--- src/rtl/rgmii_tx_ms_if.sv ---
// MAC-side transmit bus and DDR pair outputs of the multi-speed RGMII
// transmit formatter. The master is the MAC / pad wrapper side; the slave
// is the formatter.
interface rgmii_tx_ms_if;
    logic [1:0] speed;
    logic       gmii_tx_en;
    logic       gmii_tx_er;
    logic [7:0] gmii_txd;
    logic       gmii_tx_ready;
    logic [1:0] cur_speed;
    logic       txc_r;
    logic       txc_f;
    logic       ctl_r;
    logic       ctl_f;
    logic [3:0] txd_r;
    logic [3:0] txd_f;

    modport master (
        output speed, gmii_tx_en, gmii_tx_er, gmii_txd,
        input  gmii_tx_ready, cur_speed, txc_r, txc_f, ctl_r, ctl_f, txd_r, txd_f
    );

    modport slave (
        input  speed, gmii_tx_en, gmii_tx_er, gmii_txd,
        output gmii_tx_ready, cur_speed, txc_r, txc_f, ctl_r, ctl_f, txd_r, txd_f
    );
endinterface

--- src/rtl/rgmii_tx_ms.sv ---
// Multi-speed GMII-to-RGMII transmit formatter. Produces rising/falling
// pairs for TXC, TX_CTL and TXD from one 125 MHz clock. At 1000M every
// cycle carries a byte; at 10/100 the block divides the clock itself,
// sends one nibble per TXC period and paces the MAC with gmii_tx_ready.
module rgmii_tx_ms #(
    parameter logic [1:0] DEFAULT_SPEED = 2'b10,
    parameter bit         TXC_INVERT    = 1'b0
) (
    input  logic          gmii_tx_clk,
    input  logic          rst,
    rgmii_tx_ms_if.slave  bus
);

    // Mode / pacing state
    logic [1:0] r_speed;
    logic [5:0] r_cnt;
    logic       r_phase;
    logic       r_ready;

    // Byte held for the two nibble periods at 10/100
    logic [7:0] r_hold_txd;
    logic       r_hold_en;
    logic       r_hold_er;

    // Registered DDR pairs
    logic       r_txc_r, r_txc_f;
    logic       r_ctl_r, r_ctl_f;
    logic [3:0] r_txd_r, r_txd_f;

    logic       w_gig;
    logic [5:0] w_last;
    logic       w_cnt_end;
    logic       w_en;
    logic       w_er;
    logic [7:0] w_byte;
    logic       w_boundary;
    logic       w_byte_en;
    logic       w_change;
    logic       w_txc_r, w_txc_f;
    logic       w_ctl_r, w_ctl_f;
    logic [3:0] w_txd_r, w_txd_f;

    // Both 2'b10 and 2'b11 run at 1000M.
    assign w_gig     = r_speed[1];
    assign w_last    = (r_speed == 2'b01) ? 6'd4 : 6'd49;
    assign w_cnt_end = (r_cnt == w_last);

    // The live MAC inputs only count in the cycle that ready is shown;
    // every other cycle of a slow byte works from the hold register.
    assign w_en   = r_ready ? bus.gmii_tx_en : r_hold_en;
    assign w_er   = r_ready ? bus.gmii_tx_er : r_hold_er;
    assign w_byte = r_ready ? bus.gmii_txd   : r_hold_txd;

    // A speed switch is only taken between bytes, and only if the byte
    // that just finished was idle, so a frame is never split across modes.
    assign w_boundary = w_gig | (w_cnt_end & r_phase);
    assign w_byte_en  = w_gig ? (r_ready & bus.gmii_tx_en) : r_hold_en;
    assign w_change   = w_boundary & ~w_byte_en & (bus.speed != r_speed);

    // Next pair values from the state of the cycle now ending
    always_comb begin
        w_txc_r = 1'b0;
        w_txc_f = 1'b0;
        w_ctl_r = 1'b0;
        w_ctl_f = 1'b0;
        w_txd_r = 4'h0;
        w_txd_f = 4'h0;
        if (w_gig) begin
            w_txc_r = 1'b1;
            w_txc_f = 1'b0;
            if (r_ready) begin
                w_txd_r = bus.gmii_txd[3:0];
                w_txd_f = bus.gmii_txd[7:4];
                w_ctl_r = bus.gmii_tx_en;
                w_ctl_f = bus.gmii_tx_en ^ bus.gmii_tx_er;
            end
        end else begin
            w_txd_r = r_phase ? w_byte[7:4] : w_byte[3:0];
            w_txd_f = w_txd_r;
            w_ctl_r = w_en;
            w_ctl_f = w_en ^ w_er;
            if (r_speed == 2'b01) begin
                // 2.5 cycles high, 2.5 low: the middle cycle splits at the falling half
                w_txc_r = (r_cnt <= 6'd2);
                w_txc_f = (r_cnt <= 6'd1);
            end else begin
                w_txc_r = (r_cnt <= 6'd24);
                w_txc_f = w_txc_r;
            end
        end
    end

    // Speed, nibble counter/phase, ready strobe and byte hold
    always_ff @(posedge gmii_tx_clk or posedge rst) begin
        if (rst) begin
            r_speed    <= DEFAULT_SPEED;
            r_cnt      <= 6'd0;
            r_phase    <= 1'b0;
            r_ready    <= 1'b0;
            r_hold_txd <= 8'h00;
            r_hold_en  <= 1'b0;
            r_hold_er  <= 1'b0;
        end else begin
            if (r_ready) begin
                r_hold_txd <= bus.gmii_txd;
                r_hold_en  <= bus.gmii_tx_en;
                r_hold_er  <= bus.gmii_tx_er;
            end
            if (w_change) begin
                r_speed <= bus.speed;
                r_cnt   <= 6'd0;
                r_phase <= 1'b0;
                r_ready <= 1'b1;
            end else if (w_gig) begin
                r_cnt   <= 6'd0;
                r_phase <= 1'b0;
                r_ready <= 1'b1;
            end else begin
                if (w_cnt_end) begin
                    r_cnt   <= 6'd0;
                    r_phase <= ~r_phase;
                end else begin
                    r_cnt <= r_cnt + 6'd1;
                end
                // Next cycle is cnt 0 / phase 0 only when leaving the last high-nibble count
                r_ready <= w_cnt_end & r_phase;
            end
        end
    end

    // Output pair registers; TXC inversion is applied only outside reset
    always_ff @(posedge gmii_tx_clk or posedge rst) begin
        if (rst) begin
            r_txc_r <= 1'b0;
            r_txc_f <= 1'b0;
            r_ctl_r <= 1'b0;
            r_ctl_f <= 1'b0;
            r_txd_r <= 4'h0;
            r_txd_f <= 4'h0;
        end else begin
            r_txc_r <= w_txc_r ^ TXC_INVERT;
            r_txc_f <= w_txc_f ^ TXC_INVERT;
            r_ctl_r <= w_ctl_r;
            r_ctl_f <= w_ctl_f;
            r_txd_r <= w_txd_r;
            r_txd_f <= w_txd_f;
        end
    end

    assign bus.gmii_tx_ready = r_ready;
    assign bus.cur_speed     = r_speed;
    assign bus.txc_r         = r_txc_r;
    assign bus.txc_f         = r_txc_f;
    assign bus.ctl_r         = r_ctl_r;
    assign bus.ctl_f         = r_ctl_f;
    assign bus.txd_r         = r_txd_r;
    assign bus.txd_f         = r_txd_f;

endmodule

--- src/flat_wrapper.sv ---
// flat-port wrapper written by rule: the top's interface ports become plain ports
module rgmii_tx_ms_flat 
#(
    parameter logic [1:0] DEFAULT_SPEED = 2'b10,
    parameter bit         TXC_INVERT    = 1'b0
)
  (gmii_tx_clk, rst, bus_speed, bus_gmii_tx_en, bus_gmii_tx_er, bus_gmii_txd, bus_gmii_tx_ready, bus_cur_speed, bus_txc_r, bus_txc_f, bus_ctl_r, bus_ctl_f, bus_txd_r, bus_txd_f);
  rgmii_tx_ms_if bus_i ();
  input  logic gmii_tx_clk;
  input  logic rst;
  input wire logic [$bits(bus_i.speed)-1:0] bus_speed;
  input wire logic [$bits(bus_i.gmii_tx_en)-1:0] bus_gmii_tx_en;
  input wire logic [$bits(bus_i.gmii_tx_er)-1:0] bus_gmii_tx_er;
  input wire logic [$bits(bus_i.gmii_txd)-1:0] bus_gmii_txd;
  output wire logic [$bits(bus_i.gmii_tx_ready)-1:0] bus_gmii_tx_ready;
  output wire logic [$bits(bus_i.cur_speed)-1:0] bus_cur_speed;
  output wire logic [$bits(bus_i.txc_r)-1:0] bus_txc_r;
  output wire logic [$bits(bus_i.txc_f)-1:0] bus_txc_f;
  output wire logic [$bits(bus_i.ctl_r)-1:0] bus_ctl_r;
  output wire logic [$bits(bus_i.ctl_f)-1:0] bus_ctl_f;
  output wire logic [$bits(bus_i.txd_r)-1:0] bus_txd_r;
  output wire logic [$bits(bus_i.txd_f)-1:0] bus_txd_f;
  assign bus_i.speed = bus_speed;
  assign bus_i.gmii_tx_en = bus_gmii_tx_en;
  assign bus_i.gmii_tx_er = bus_gmii_tx_er;
  assign bus_i.gmii_txd = bus_gmii_txd;
  assign bus_gmii_tx_ready = bus_i.gmii_tx_ready;
  assign bus_cur_speed = bus_i.cur_speed;
  assign bus_txc_r = bus_i.txc_r;
  assign bus_txc_f = bus_i.txc_f;
  assign bus_ctl_r = bus_i.ctl_r;
  assign bus_ctl_f = bus_i.ctl_f;
  assign bus_txd_r = bus_i.txd_r;
  assign bus_txd_f = bus_i.txd_f;
  rgmii_tx_ms #(.DEFAULT_SPEED(DEFAULT_SPEED), .TXC_INVERT(TXC_INVERT)) u_core (.gmii_tx_clk(gmii_tx_clk), .rst(rst), .bus(bus_i));
endmodule
--- config.mk ---
export PLATFORM = ihp-sg13g2
export DESIGN_NAME = rgmii_tx_ms_flat
export DESIGN_NICKNAME = d
export VERILOG_FILES = /design/src/rtl/rgmii_tx_ms_if.sv /design/src/rtl/rgmii_tx_ms.sv /design/src/flat_wrapper.sv
export SDC_FILE = /design/constraint.sdc
export NUM_CORES = 1
export LEC_CHECK = 0
export BUFFER_PORTS_ARGS = -buffer_cell sg13g2_buf_2
export CORE_ASPECT_RATIO = 0.9
export CORE_UTILIZATION = 37
export CTS_BUF_LIST = sg13g2_buf_8
export CTS_CLUSTER_SIZE = 5
export DETAILED_ROUTE_END_ITERATION = 12
export PLACE_DENSITY = 0.62
export SLEW_MARGIN = 10
export SYNTH_ARGS = -nofsm -noshare
export SYNTH_HDL_FRONTEND = slang
export SYNTH_SLANG_ARGS = --single-unit
--- constraint.sdc ---
create_clock -name gmii_tx_clk -period 1.9 [get_ports gmii_tx_clk]
set_clock_uncertainty 0.1 [all_clocks]
set_input_delay 0 -clock gmii_tx_clk [delete_from_list [all_inputs] [get_ports gmii_tx_clk]]
set_output_delay 0 -clock gmii_tx_clk [all_outputs]
set_load 0.1 [all_outputs]
==> metrics.md, run 1 <==
| Metric | Value |
|---|---|
| Status | complete, no violations |
| FF-to-FF End | u_core.bus.txd_f[0]$_DFF_PP0_ |
| I/O pin cnt | 29 |
| Most used cell, CP | buf_1 |
| Latest clock arrival within the worst-skew pair | 0.16 ns |
| Actual transition at the worst max-transition pin | 0.251 ns |
| Die X | 124 µm |
| Via count | 1,191 |
| CTS H-tree depth | 3 |
| Routed WL | 4880 µm |
| Slew HR | 0.900 |
| Pins over their fanout limit | 0 |
| Worst path slowest cell | dfrbpq_1 |
| CORE AREA | 6680 µm² |
| Area contributors post-synth | dfrbpq_1 60%, mux2_1 6.9%, nor2_1 5.0% |
| Post-synth top area cell | dfrbpq_1 |
| CP Capture Type | flip-flop |
| Dpl hpwl | 3470 µm |
| Hold Vio Cnt, Final | 0 |
| Top-area cell type share of the netlist area | 0.596 |
| Effective utilization at floorplan | 0.394 |
| Vias in the first global route | 1,283 |
| VDD IR max | 0.00163 V |
| Min cycle time layout | 1.28 ns |
| Final period utilization | 0.673 |
| Worst EP required | 1.85 ns |
| Setup violators final | 0 |
| Clock-pin slew of the registers on the worst-case setup and hold paths | 0.02 ns |
| Seq/Total Area, Yosys | 0.596 |
| Max incr delay on CP | 0.27 ns |
| GRT Util Overall | 0.0509 |
| Hold WC Path Type | reg -> reg |
| CTS Buf Count | 9 |
| Share of layout cells above drive strength 1 | 0.196 |
| Antenna Nets Post-Route | 0 |
| First-pass GRT wire length | 7970 µm |
| Drt wl/cell | 25.1 µm |
| Via/cell ratio | 6.14 |
| Cells after Synth | 139 |
| Die Ht | 115 µm |
| Total power | 1.45 mW |
| FF-to-FF setup slack | 0.62 ns |
| Hold path start | u_core.r_hold_er$_DFF_PP0_ |
| CTS sink count | 32 |
| Filler Cell Count | 384 |
| Hold path cells | 1 |
| Synth Warn # | 1 |
| Post-Syn Area | 2630 µm² |
| Worst setup SP type | flip-flop |
| Maximum clock path buffer count | 2 |
| Post-CTS setup buffer count | 0 |
| Synthesis-stage register bit count | 32 |
| Worst setup path category | reg -> reg |
| Setup Total Neg Slack | 0 ns |
| DR iter-0 viols | 34 |
| DRC viols | 0 |
| WP data arrival | 1.23 ns |
| PwrDens | 435 nW/µm² |
| Maximum capacitance violations | 0 |
| Netlist cell types | 22 |
| WL Metal2 | 2620 µm |
| CTS tree | done |
| First drt pass iteration count | 4 |
| Primary FF master, synth | dfrbpq_1 |
| Design area | 3340 µm² |
| Final net count | 210 |
| Hold endpoint | u_core.r_hold_er$_DFF_PP0_ |
| Routed wl Metal4 | 161 µm |
| Die area | 14,300 µm² |
| Crit Reg-Reg Startpoint | u_core.bus.gmii_tx_ready$_DFF_PP0_ |
| Post-Synthesis Mean Instance Area | 18.9 µm² |
| N_diodes | 0 |
| Static leakage | 229 nW |
| Wire length on Metal3 | 2100 µm |
| Worst-path cell chain | buf_1 -> buf_1 -> mux2_1 -> a22oi_1 -> nor2_1 -> a21oi_1 -> inv_1 |
| Worst-case reg-to-reg path depth | 7 |
| Well-Tap Cells | 0 |
| Synthesis-to-finish area growth | 26.9% |
| Mapped Nets | 153 |
| Highest net fanout along the worst path | 8 |
| Max frequency | 782 MHz |
| RSZ-0062 raised after global routing | false |
| Largest net degree at the start of global routing | 9 |
| Final Max Slew Viols | 0 |
| Gr ovfl total | 0 |
| Number of core rows | 20 |
| Initial antenna violation count | 0 |
| Placed Area | 2920 µm² |
| Clk root buf | buf_8 |
| RD Place Congestion | 0.468 |
| Buffers added on ports | 28 |
## synth_stat cells (3+ instances only)
master and count:
a21oi_1 8, a22oi_1 8, buf_2 3, dfrbpq_1 32, inv_1 10, mux2_1 10, nand2_1 9, nand3_1 9
nand4_1 3, nor2_1 18, o21ai_1 8, xnor2_1 4, xor2_1 5
## sequential cells by signal, indices dropped and copies added (netlist names)
| register | cells |
|---|---|
| u_core.bus.ctl_r | 1 |
| u_core.r_hold_txd | 8 |
| u_core.bus.txd_r | 4 |
| u_core.bus.gmii_tx_ready | 1 |
| u_core.bus.txc_f | 1 |
| u_core.r_cnt | 6 |
| u_core.bus.txc_r | 1 |
| u_core.r_phase | 1 |
| u_core.bus.ctl_f | 1 |
| u_core.bus.txd_f | 4 |
| u_core.r_hold_en | 1 |
| u_core.r_hold_er | 1 |
| u_core.bus.cur_speed | 2 |
## cell families (layout without fill, tap and decap cells)
group	count (synthesis)	after routing	share of synthesized area
compound gates	27	27	0.103
xor+xnor	9	9	0.0496
buf+inv	15	70	0.0365
flops	32	32	0.596
mux	10	10	0.0689
simple gates	46	46	0.146
## through the flow
step | util | setup slack, ns | cells | hold WS (ns)
after floorplan | - | 0.483 | 139 | 0.00312
after global placement | 0.437 | 0.713 | 172 | 0.0888
after detailed placement | 0.437 | 0.657 | 172 | 0.0923
after CTS | 0.501 | 0.639 | 194 | 0.230
after global routing | 0.501 | 0.555 | 194 | 0.239
final | 0.501 | 0.621 | 194 | 0.228
## final cells by class
type / instances / area (µm²) / area share
multi-input cells: 92 / 969 / 0.290
clock buffers: 9 / 212 / 0.0635
flip-flops and latches: 32 / 1570 / 0.469
inverters: 10 / 54.4 / 0.0163
repair buffers: 51 / 539 / 0.161
## worst max-delay path: cells and delay by family (launching register included)
kind                   cells  cell delay, ns
buffers and inverters      3            0.40
DFF                        1            0.27
and+or+nand+nor            1            0.05
AOI/OAI and AO/OA          2            0.17
muxes                      1            0.18
## where the power goes
| part | internal [mW] | total (mW) | switching (mW) |
|---|---|---|---|
| registers | 0.894 | 0.894 | 0 |
| clock network | 0.346 | 0.519 | 0.173 |
| logic | 0.0238 | 0.0404 | 0.0166 |
| total | 1.26 | 1.45 | 0.190 |
## layout by cell type, fill, tap and decap left out, types with 2 or more instances in the layout
master / synthesis / layout
dfrbpq_1: 32 / 32
and2_1: 2 / 2
a22oi_1: 8 / 8
nand4_1: 3 / 3
xor2_1: 5 / 5
buf_8: 0 / 9
a21o_1: 2 / 2
inv_1: 10 / 10
dlygate4sd3_1: 0 / 13
nand3_1: 9 / 9
xnor2_1: 4 / 4
buf_2: 3 / 28
a21oi_1: 8 / 8
o21ai_1: 8 / 8
nand2_1: 9 / 9
nor2_1: 18 / 18
buf_1: 2 / 10
mux2_1: 10 / 10
## how the worst max path moves through the flow
stage	from	end	slack, ns	depth (start not counted)
floorplan	u_core.bus.cur_speed[0]$_DFFE_PP0P_	u_core.bus.cur_speed[1]$_DFFE_PP1P_	0.48	5
finish	u_core.bus.gmii_tx_ready$_DFF_PP0_	u_core.bus.txd_f[0]$_DFF_PP0_	0.62	7
detailed placement	u_core.bus.gmii_tx_ready$_DFF_PP0_	u_core.bus.txd_f[0]$_DFF_PP0_	0.66	7
global route	u_core.r_cnt[1]$_DFF_PP0_	u_core.bus.cur_speed[1]$_DFFE_PP1P_	0.56	5
global placement	u_core.bus.gmii_tx_ready$_DFF_PP0_	u_core.bus.txd_f[0]$_DFF_PP0_	0.71	7
CTS	u_core.bus.gmii_tx_ready$_DFF_PP0_	u_core.bus.txd_f[0]$_DFF_PP0_	0.64	7
## timing repair
action,in CTS,in global routing
resized for setup,0,0
hold endpoints to repair,22,0
hold buffers,13,0
## layer usage
metal	GRT usage	part of all wire	up-vias
Metal5	0	0	-
Metal4	0.00457	0.033	0
Metal3	0.0764	0.43	27
Metal2	0.133	0.54	551
Metal1	-	-	613
No activity file was read; power rests on OpenSTA's default activity.
==> run 2, diff against run 1 <==
--- a/config.mk
+++ b/config.mk
@@ -11,7 +11,7 @@
 export CTS_BUF_LIST = sg13g2_buf_8
 export CTS_CLUSTER_SIZE = 5
 export DETAILED_ROUTE_END_ITERATION = 12
-export PLACE_DENSITY = 0.62
+export PLACE_DENSITY = 0.64
 export SLEW_MARGIN = 10
 export SYNTH_ARGS = -nofsm -noshare
 export SYNTH_HDL_FRONTEND = slang
==> constraint.sdc (replaced) <==
create_clock -name gmii_tx_clk -period 1.12 [get_ports gmii_tx_clk]
set_clock_uncertainty 0.1 [all_clocks]
set_input_delay 0 -clock gmii_tx_clk [delete_from_list [all_inputs] [get_ports gmii_tx_clk]]
set_output_delay 0 -clock gmii_tx_clk [all_outputs]
set_load 0.1 [all_outputs]
==> metrics.md, run 2 (synthesis results as in run 1) <==
| Metric | Value |
|---|---|
| Power Internal | 2.16 mW |
| CORE AREA | 6680 µm² |
| CTS sink count | 32 |
| WP data arrival | 1.06 ns |
| Clock-pin slew of the registers on the worst-case setup and hold paths | 0.03 ns |
| Fraction of power spent switching nets | 0.138 |
| Die Ht | 115 µm |
| CTS H-tree depth | 3 |
| First-pass GRT wire length | 8370 µm |
| Slew HR | 0.900 |
| CP delay by family, top | simple AND/OR/NAND/NOR gates |
| N_diodes | 0 |
| Most common cell after layout, fill and taps aside | buf_2 |
| CP Capture Type | flip-flop |
| DRC viols | 0 |
| Status | complete, no violations |
| Crit path buffers/inverters | 1 |
| Maximum capacitance violations | 0 |
| CTS tree | done |
| Die area | 14,300 µm² |
| Worst-path cell chain | nor2_1 -> nand4_1 -> buf_1 -> nand3_1 -> nand2_1 -> a21o_1 |
| Maximum clock path buffer count | 2 |
| Clock share of power | 0.368 |
| Highest net fanout along the worst path | 4 |
| PwrDens | 712 nW/µm² |
| Buffers added on ports | 28 |
| I/O pin cnt | 29 |
| Hold Vio Cnt, Final | 0 |
| Placed Area | 3000 µm² |
| Static leakage | 223 nW |
| Via/cell ratio | 6.14 |
| Design area | 3520 µm² |
| Via count | 1,320 |
| Share of layout cells above drive strength 1 | 0.247 |
| Setup violators final | 0 |
| Die X | 124 µm |
| Antenna Nets Post-Route | 0 |
| Worst EP required | 1.07 ns |
| Final Max Slew Viols | 0 |
| Clk root buf | buf_8 |
| Pins over their fanout limit | 0 |
| Vias in the first global route | 1,328 |
| Routed WL | 5230 µm |
| Largest net degree at the start of global routing | 9 |
| Initial antenna violation count | 0 |
| Dpl hpwl | 3810 µm |
| GRT Util Overall | 0.0541 |
| Final net count | 225 |
| Commonest non-fill, non-tap cells in the layout | 32 x buf_2, 26 x dfrbpq_1, 20 x buf_1 |
| RSZ-0062 raised after global routing | true |
| Sequential fraction of design power | 0.606 |
| Combinational share of power | 0.026 |
| Worst setup SP type | flip-flop |
| RD Place Congestion | 0.472 |
| Gr ovfl total | 0 |
| Reg with most FFs | u_core.r_hold_txd |
| Hold WC Path Type | in -> reg |
| Worst path slowest cell | nand4_1 |
| Max incr delay on CP | 0.21 ns |
| CTS Buf Count | 9 |
| Min cycle time layout | 1.10 ns |
| Synthesis-to-finish area growth | 33.7% |
| First drt pass iteration count | 4 |
| Max FFs per register | 8 |
| Biggest regs | u_core.r_hold_txd: 8 flops, u_core.r_cnt: 6 flops |
| WHS | 0.0195 ns |
| Number of core rows | 20 |
| VDD IR max | 0.00597 V |
| Effective utilization at floorplan | 0.394 |
| Drt wl/cell | 24.3 µm |
| Switching pwr | 0.347 mW |
| DR iter-0 viols | 124 |
| Actual transition at the worst max-transition pin | 0.251 ns |
| Latest clock arrival within the worst-skew pair | 0.17 ns |
| Well-Tap Cells | 0 |
| Worst setup path category | reg -> reg |
| Filler Cell Count | 363 |
| Final period utilization | 0.986 |
| Max frequency | 906 MHz |
[run 2: changes by cell type in the layout (fill, tap and decap cells not counted), sizes merged]
cell	delta
buf	+17
dlygate4sd3	-2
inv	+6
[run 2: area by class of cell]
class                   instances  area (µm²)  share of cell area
repair buffers                 66         668               0.190
flip-flops and latches         32        1580               0.448
clock inverters                 6        32.7             0.00928
inverters                      10        56.2              0.0160
clock buffers                   9         212              0.0603
multi-input cells              92         973               0.276
[run 2: metrics by stage]
step	setup TNS [ns]	util	worst slack (ns)	cells	power, mW
final	0	0.527	0.0157	215	2.51
after global routing	-0.271	0.527	-0.0733	215	2.59
after floorplan	-0.136	-	-0.0680	139	1.54
after CTS	0	0.515	0.0200	207	2.52
after global placement	0	0.449	0.0989	181	1.57
after detailed placement	0	0.449	0.0476	181	1.57
[run 2: worst register-to-register path, stage by stage, from the launching register on]
cell and delay [ns]:
dfrbpq_1 0.19, nor2_1 0.10, nand4_1 0.21, buf_1 0.13, nand3_1 0.06, nand2_1 0.06
a21o_1 0.13
[run 2: power groups by stage]
| stage | clock network (mW) | logic [mW] | registers, mW |
|---|---|---|---|
| 4_1_cts | 0.942 | 0.0652 | 1.52 |
| 3_5_place_dp | 0 | 0.0420 | 1.53 |
| 5_1_grt | 0.998 | 0.0713 | 1.52 |
| 6_report | 0.923 | 0.0650 | 1.52 |
| 3_3_place_gp | 0 | 0.0402 | 1.53 |
| 2_1_floorplan | 0 | 0.0143 | 1.53 |
[run 2: worst paths after layout]
path	from	slack [ns]	cells past startpoint	endpoint
setup / recovery	u_core.r_cnt[2]$_DFF_PP0_	0.02	6	u_core.bus.cur_speed[1]$_DFFE_PP1P_
hold / removal	bus_speed[1]	0.02	3	u_core.bus.cur_speed[1]$_DFFE_PP1P_
setup reg to reg	u_core.r_cnt[2]$_DFF_PP0_	0.02	6	u_core.bus.cur_speed[1]$_DFFE_PP1P_
hold reg to reg	u_core.r_hold_er$_DFF_PP0_	0.23	1	u_core.r_hold_er$_DFF_PP0_
max in group asynchronous	rst	0.55	3	u_core.r_hold_txd[1]$_DFF_PP0_
min in group asynchronous	rst	0.09	2	u_core.r_hold_txd[2]$_DFF_PP0_
[run 2: routing by layer]
layer,track usage,routed length (µm)
Metal5,0,0
Metal4,0.00105,268
Metal3,0.0756,2160
Metal2,0.153,2800
[run 2: timing repair]
item / in CTS / in global routing
setup buffers: 0 / 8
pin swaps: 0 / 4
endpoints found under the hold margin: 20 / 0
hold buffers: 11 / 0
endpoints found under the setup margin: 1 / 4
resized for setup: 3 / 7
==> run 3, diff against run 2 <==
--- a/config.mk
+++ b/config.mk
@@ -7,11 +7,11 @@
 export LEC_CHECK = 0
 export BUFFER_PORTS_ARGS = -buffer_cell sg13g2_buf_2
 export CORE_ASPECT_RATIO = 0.9
-export CORE_UTILIZATION = 37
+export CORE_UTILIZATION = 25
 export CTS_BUF_LIST = sg13g2_buf_8
 export CTS_CLUSTER_SIZE = 5
 export DETAILED_ROUTE_END_ITERATION = 12
-export PLACE_DENSITY = 0.64
+export PLACE_DENSITY = 0.48
 export SLEW_MARGIN = 10
 export SYNTH_ARGS = -nofsm -noshare
 export SYNTH_HDL_FRONTEND = slang
==> metrics.md, run 3 (synthesis results as in run 1) <==
| Metric | Value |
|---|---|
| Placed Instances | 186 |
| Final core occ | 0.348 |
| Drt wl/cell | 22.9 µm |
| Most common cell after layout, fill and taps aside | dfrbpq_1 |
| Sequential cell area | 1570 µm² |
| Worst setup SP type | flip-flop |
| Crit path from | u_core.bus.cur_speed[0]$_DFFE_PP0P_ |
| Via/cell ratio | 5.50 |
| Hold WC Path Type | in -> async |
| Status | complete, no violations |
| Die area | 18,900 µm² |
| Synthesis-to-finish area growth | 34.2% |
| Placed Area | 3050 µm² |
| Clk root buf | buf_8 |
| Static leakage | 433 nW |
| Worst-path cell chain | nor2b_2 -> nand4_1 -> a21oi_1 -> o21ai_1 -> mux2_1 |
| Gr ovfl total | 0 |
| VDD IR max | 0.00387 V |
| Setup violators final | 0 |
| Largest net degree at the start of global routing | 9 |
| WP data arrival | 1.01 ns |
| Crit Reg-Reg Startpoint | u_core.bus.cur_speed[0]$_DFFE_PP0P_ |
| Maximum capacitance violations | 0 |
| Maximum clock path buffer count | 2 |
| Die X | 143 µm |
| Worst setup path category | reg -> reg |
| Buffers added on ports | 28 |
| GRT Util Overall | 0.0382 |
| Post-Layout Cell Count | 216 |
| Routed wl Metal4 | 18 µm |
| CTS sink count | 32 |
| CTS H-tree depth | 3 |
| Vias in the first global route | 1,316 |
| Final period utilization | 0.949 |
| Share of layout cells above drive strength 1 | 0.208 |
| Levels on crit path | 5 |
| I/O pin cnt | 29 |
| Worst EP required | 1.07 ns |
| Wire length on Metal3 | 2310 µm |
| DRC viols | 0 |
| Pins over their fanout limit | 0 |
| CP Capture Type | flip-flop |
| Via count | 1,188 |
| Slew HR | 0.912 |
| Well-Tap Cells | 0 |
| Setup Total Neg Slack | 0 ns |
| Antenna Nets Post-Route | 0 |
| WHS | 0.0677 ns |
| Biggest regs | u_core.r_hold_txd: 8 flops, u_core.r_cnt: 6 flops |
| Latest clock arrival within the worst-skew pair | 0.17 ns |
| CTS tree | done |
| Routed WL | 4940 µm |
| WL Metal2 | 2610 µm |
| Total power | 2.53 mW |
| Placement Setup Slack | 0.0833 ns |
| Filler Cell Count | 671 |
| Crit path setup slack, layout | 0.0566 ns |
| Crit path buffers/inverters | 0 |
| Effective utilization at floorplan | 0.259 |
| CTS Buf Count | 9 |
| RD Place Congestion | 0.469 |
| Worst-case reg-to-reg path depth | 5 |
| Worst Setup EP | u_core.bus.cur_speed[0]$_DFFE_PP0P_ |
| Hold Vio Cnt, Final | 0 |
| Max incr delay on CP | 0.21 ns |
| PwrDens | 716 nW/µm² |
| Top Layer Used | Metal4 |
| Min cycle time layout | 1.06 ns |
| DR iter-0 viols | 35 |
| Actual transition at the worst max-transition pin | 0.220 ns |
| Number of core rows | 25 |
| Max frequency | 940 MHz |
| Final net count | 225 |
| FF-to-FF End | u_core.bus.cur_speed[0]$_DFFE_PP0P_ |
| FF-to-FF setup slack | 0.06 ns |
| CP delay by family, top | simple AND/OR/NAND/NOR gates |
| Design area | 3530 µm² |
| First-pass GRT wire length | 7930 µm |
| Reg with most FFs | u_core.r_hold_txd |
| N_diodes | 0 |
| Clock-pin slew of the registers on the worst-case setup and hold paths | 0.03 ns |
| Final Max Slew Viols | 0 |
| Highest net fanout along the worst path | 5 |
| Worst path slowest cell | dfrbpq_2 |
| Dpl hpwl | 3680 µm |
| Commonest non-fill, non-tap cells in the layout | 30 x dfrbpq_1, 29 x buf_2, 21 x buf_1 |
| CORE AREA | 10,200 µm² |
| First drt pass iteration count | 4 |
| Initial antenna violation count | 0 |
| Die Ht | 132 µm |
| Area of the multi-input gates | 969 µm² |
| Max FFs per register | 8 |
run 3: worst min-delay path by stage:
stage	end	slack [ns]	cells after the start
after floorplan	u_core.bus.txd_r[0]$_DFF_PP0_	0.003	2
after global placement	u_core.bus.txd_r[0]$_DFF_PP0_	0.08	3
after detailed placement	u_core.bus.txd_r[2]$_DFF_PP0_	0.09	3
after CTS	u_core.r_hold_txd[3]$_DFF_PP0_	0.07	2
after global routing	u_core.r_hold_txd[3]$_DFF_PP0_	0.08	2
final	u_core.r_hold_txd[3]$_DFF_PP0_	0.07	2
run 3: final cells by class:
class / instances / area share
Inverter: 10 / 0.0154
Sequential cell: 32 / 0.445
Clock inverter: 7 / 0.0108
Multi-Input combinational cell: 92 / 0.274
Clock buffer: 9 / 0.0601
Timing Repair Buffer: 66 / 0.195
run 3: metal layers:
layer	vias to the layer above	GRT usage
Metal2	532	0.0887
Metal4	0	0
Metal1	652	-
Metal5	-	0
Metal3	4	0.0660
run 3: report_power, final:
part	internal, mW	switching (mW)
Clock	0.607	0.339
Sequential	1.52	0
Combinational	0.0391	0.0281
run 3: what timing repair did:
item | in CTS | in global routing
setup buffers | 0 | 2
endpoints found under the hold margin | 21 | 0
hold buffers | 12 | 0
pin swaps | 0 | 2
resized for setup | 1 | 3
setup endpoints to repair | 1 | 3
